==> src/rtl/srm_spike_fire.sv <==
// SRM0 neuron output stage: thresholds the summed membrane voltage, emits a spike,
// enforces a refractory period and feeds the decayed voltage back to summation.
module srm_spike_fire #(
    parameter int unsigned WIDTH          = 14,
    parameter int unsigned THRESHOLD      = 1000,
    parameter int unsigned REFRACT_CYCLES = 4,
    parameter int unsigned DECAY_SHIFT    = 3,
    parameter int unsigned CNT_WIDTH      = 16
) (
    input  logic                 clk,
    input  logic                 reset,
    input  logic                 i_enable,
    input  logic                 i_valid,
    input  logic [WIDTH-1:0]     i_sum_voltage,
    output logic [WIDTH-1:0]     o_cond_decay,
    output logic                 o_spike,
    output logic                 o_refractory,
    output logic [CNT_WIDTH-1:0] o_spike_count
);

    // rcnt only ever holds REFRACT_CYCLES-1 down to 0
    localparam int unsigned RCNT_W = (REFRACT_CYCLES > 1) ? $clog2(REFRACT_CYCLES) : 1;
    localparam logic [RCNT_W-1:0] RCNT_INIT =
        (REFRACT_CYCLES > 0) ? RCNT_W'(REFRACT_CYCLES - 1) : '0;
    localparam logic [WIDTH-1:0] THRESH = WIDTH'(THRESHOLD);

    typedef enum logic [1:0] {
        StIntegrate,
        StFire,
        StRefract
    } state_t;

    state_t                r_state;
    state_t                w_state_next;
    logic [WIDTH-1:0]      r_v;
    logic [WIDTH-1:0]      w_v_next;
    logic [RCNT_W-1:0]     r_rcnt;
    logic [RCNT_W-1:0]     w_rcnt_next;
    logic [CNT_WIDTH-1:0]  r_count;
    logic [CNT_WIDTH-1:0]  w_count_next;

    always_comb begin
        w_state_next = r_state;
        w_v_next     = r_v;
        w_rcnt_next  = r_rcnt;
        w_count_next = r_count;
        unique case (r_state)
            StIntegrate: begin
                if (i_valid) begin
                    if (i_sum_voltage >= THRESH) begin
                        w_v_next     = '0;
                        w_count_next = (r_count == '1) ? r_count : r_count + 1'b1;
                        w_state_next = StFire;
                    end else begin
                        w_v_next = i_sum_voltage;
                    end
                end
            end
            StFire: begin
                w_v_next = '0;
                if (REFRACT_CYCLES == 0) begin
                    w_state_next = StIntegrate;
                end else begin
                    w_rcnt_next  = RCNT_INIT;
                    w_state_next = StRefract;
                end
            end
            StRefract: begin
                w_v_next = '0;
                if (r_rcnt == '0) begin
                    w_state_next = StIntegrate;
                end else begin
                    w_rcnt_next = r_rcnt - 1'b1;
                end
            end
            default: begin
                w_v_next     = '0;
                w_state_next = StIntegrate;
            end
        endcase
    end

    always_ff @(posedge clk) begin
        if (!reset) begin
            r_state <= StIntegrate;
            r_v     <= '0;
            r_rcnt  <= '0;
            r_count <= '0;
        end else if (i_enable) begin
            r_state <= w_state_next;
            r_v     <= w_v_next;
            r_rcnt  <= w_rcnt_next;
            r_count <= w_count_next;
        end
    end

    // Spike is gated by enable so a frozen neuron never emits a pulse
    assign o_spike       = i_enable && (r_state == StFire);
    assign o_refractory  = (r_state != StIntegrate);
    assign o_cond_decay  = r_v - (r_v >> DECAY_SHIFT);
    assign o_spike_count = r_count;

endmodule

==> config.mk <==
export PLATFORM = ihp-sg13g2
export DESIGN_NAME = srm_spike_fire
export DESIGN_NICKNAME = d
export VERILOG_FILES = /design/src/rtl/srm_spike_fire.sv
export SDC_FILE = /design/constraint.sdc
export NUM_CORES = 1
export LEC_CHECK = 0
export BUFFER_PORTS_ARGS = -buffer_cell sg13g2_buf_2
export CAP_MARGIN = 20
export CORE_ASPECT_RATIO = 0.75
export CORE_UTILIZATION = 50
export CTS_BUF_LIST = sg13g2_buf_8
export DETAILED_ROUTE_END_ITERATION = 7
export PLACE_DENSITY = 0.76
export RECOVER_POWER = 50
export SKIP_CTS_REPAIR_TIMING = 1
export SYNTH_ARGS = -nofsm -noshare
export SYNTH_HDL_FRONTEND = slang
export SYNTH_SLANG_ARGS = --single-unit
==> constraint.sdc <==
create_clock -name clk -period 2.44 [get_ports clk]
set_input_delay 0.122 -clock clk [delete_from_list [all_inputs] [get_ports clk]]
set_output_delay 0.122 -clock clk [all_outputs]
set_load 0.02 [all_outputs]
==> results.py <==
metrics = {
    "critical_path": {
        "crit_chain": "nand2b_1, a21o_1, o21ai_1, a221oi_1, nor4_1, xor2_1, buf_2",
        "crit_type": "flop to output port",
        "crit_required_ns": 2.32,
        "end_kind": "output port",
        "r2r-start": "o_spike_count[9]",
        "ff2ff_path_depth": 6,
        "crit_path_start_kind": "flop",
        "arrival_ns": 1.55,
        "reg2reg_slack_ns": 0.99,
        "cpPeakStageDelay_ns": 0.26,
        "cp-startpoint": "r_v[3]",
        "critPathSlowestCell": "dfrbpq_1",
        "cp_max_fo": 7,
        "r2r-end": "o_spike_count[4]",
    },
    "floorplanning": {
        "initial_core_util": 0.520,
        "core_area_sq_um": 6340,
        "die_h_um": 105,
        "io_pins": 50,
        "taps": 0,
        "fp-row-count": 18,
        "die_area_sq_um": 13600,
        "die_w_um": 129,
    },
    "drt": {
        "drtPass1Iterations": 4,
        "viasPerCell": 5.44,
        "drtAntennaViolNets": 0,
        "first_iter_violations": 71,
        "wl_per_cell_um": 20.0,
        "drc": 0,
        "vias": 1636,
        "drt_wl_total_mm": 6.01,
    },
    "finish": {
        "fin_nets": 319,
        "antenna_cells": 0,
        "syn_to_final_growth_pct": 23.3,
        "fill_cells": 354,
        "design_area_sq_um": 4060,
        "final_util": 0.641,
        "instances_no_fill": 301,
        "drive_above_1_share": 0.123,
    },
    "hold_path": {
        "min-delay-start": "reset",
        "min_path_type": "input pin to flop",
        "hold_depth": 3,
        "hold_end": "o_spike_count[15]",
    },
    "clocking": {
        "cts_sinks": 30,
        "h-tree-depth": 3,
        "cts-root-buf": "buf_8",
        "cts_buffers": 9,
        "clock_latency_ns": 0.16,
        "cts_tree": "built",
        "path_clk_slew_ns": 0.03,
        "cts_buffer_depth": 2,
    },
    "global_route": {
        "grt_max_degree": 9,
        "grt_antenna_before_repair": 0,
        "grt_pass1_vias": 1688,
        "grt_remaining_overflow": 0,
        "grt_pass1_wl_mm": 9.94,
        "track_usage": 0.0659,
    },
    "timing": {
        "worstMarginPinSlew_ns": 0.314,
        "fin_crit_ns": 1.67,
        "setup_tns_ns": 0,
        "finalClockSkew_ns": 0.00182,
        "fin_crit_sh": 0.686,
        "setup_viol": 0,
        "max_freq_mhz": 597,
        "relSlewSlack": 0.875,
        "rsz0062_at_grt": "no",
        "final-hold-violation-count": 0,
        "final_max_slew_viol_count": 0,
        "drv_fanout": 0,
    },
    "placement": {
        "hpwlAfterDp_mm": 4.86,
        "portBuffers": 45,
        "dp.cells": 290,
        "gp_congestion": 0.487,
        "placed_area_sq_um": 3870,
    },
    "flow_run": {
        "drv_cap": 0,
    },
    "synth": {
        "ys_types": 29,
        "postSynthAreaPerCell_sq_um": 15.1,
        "syn_inst": 218,
        "yosys_register_bits": 30,
        "seq_area_frac_synth": 0.446,
        "netlist_area_sq_um": 3290,
        "ys_warn_count": 1,
        "synth-main-ff-cell": "dfrbpq_1",
    },
    "power_and_ir_drop": {
        "irDropWorstVdd_uv": 1810,
        "power_density_nw_per_um2": 282,
        "power_w": 0.00114,
        "cellLeakagePower_nw": 156,
    },
    "status": {
        "outcome": "finished clean",
    },
}
Yosys cell counts, drive strengths merged (2+ instances only):
cell     n  share of area
a21o     3          0.012
a21oi   13          0.036
a221oi   3          0.013
a22oi   11          0.036
and2     4          0.011
and3     3          0.012
buf     13          0.036
dfrbpq  30           0.45
inv     13          0.021
nand2    8          0.018
nand2b   6          0.017
nand3   11          0.030
nand4    7          0.023
nor2    34          0.076
nor2b    4          0.011
nor3    10          0.030
nor4     3          0.013
o21ai   11          0.030
or2      2         0.0055
xnor2   15          0.066
xor2    11          0.048
kinds of logic (layout without fill, tap and decap cells):
group                  count (synthesis)  after routing  synth area share
AND/OR/NAND/NOR                       93             93             0.250
AO/OA/AOI/OAI                         41             41             0.127
flip-flops                            30             30             0.446
XOR/XNOR                              26             26             0.115
buffers and inverters                 26             77            0.0573
other                                  2             34           0.00441
placed cells by master (no fill, tap or decap), types with 2 or more instances in the layout:
cell type	n
buf_1	28
nor2b_1	4
tiehi	30
nand2_1	8
xor2_1	11
nand4_1	7
tielo	4
a21oi_1	13
and3_1	3
o21ai_1	11
a21o_1	3
buf_8	9
nand3_1	11
nor2_1	33
nand2b_1	6
or2_1	2
xnor2_1	15
buf_2	25
inv_1	15
nor3_1	9
a221oi_1	3
dfrbpq_1	30
and2_1	4
nor4_1	2
a22oi_1	11
per-layer routing:
metal	share of wire	global-route usage	routed length [um]
Metal2	0.54	0.175	3270
Metal3	0.42	0.0978	2500
Metal4	0.040	0	239
Metal5	0	0	0
critical path: cells and delay by family, from the launching register on:
kind                      cells  cell delay [ns]
AOI/OAI and AO/OA             3             0.55
and+or+nand+nor               2             0.33
DFF                           1             0.26
xor gates and xnor gates      1             0.14
buffers and inverters         1             0.11
report_power, final:
part           switching, W  total (W)  internal (W)
registers        0.00000447   0.000678      0.000674
logic             0.0000374  0.0000574     0.0000200
clock network      0.000136   0.000408      0.000272
worst max-delay path by stage:
| stage | endpoint | cells past startpoint |
|---|---|---|
| after floorplan | o_cond_decay[7] | 6 |
| after global placement | o_cond_decay[7] | 7 |
| after detailed placement | o_cond_decay[7] | 7 |
| after CTS | o_cond_decay[7] | 7 |
| after global routing | o_cond_decay[7] | 7 |
| final | o_cond_decay[7] | 7 |
per-stage QoR:
step / hold slack [ns] / setup WS (ns)
after detailed placement: 0.309 / 0.943
final: 0.136 / 0.765
after CTS: 0.134 / 0.754
after floorplan: 0.207 / 1.10
after global placement: 0.308 / 0.999
after global routing: 0.135 / 0.610
flip-flops by register name, indices dropped and copies added (netlist names):
register	count
o_spike_count	16
r_rcnt	2
r_state	2
r_v	10
area by class of cell:
| cell class | instances | area [sq um] | area share |
|---|---|---|---|
| tie cells | 34 | 247 | 0.0608 |
| clock buffers | 9 | 212 | 0.0523 |
| clock inverters | 2 | 10.9 | 0.00268 |
| multi-input cells | 160 | 1620 | 0.399 |
| repair buffers | 53 | 430 | 0.106 |
| inverters | 13 | 70.8 | 0.0174 |
| flip-flops and latches | 30 | 1470 | 0.362 |
(Power assumes the default switching activity.)
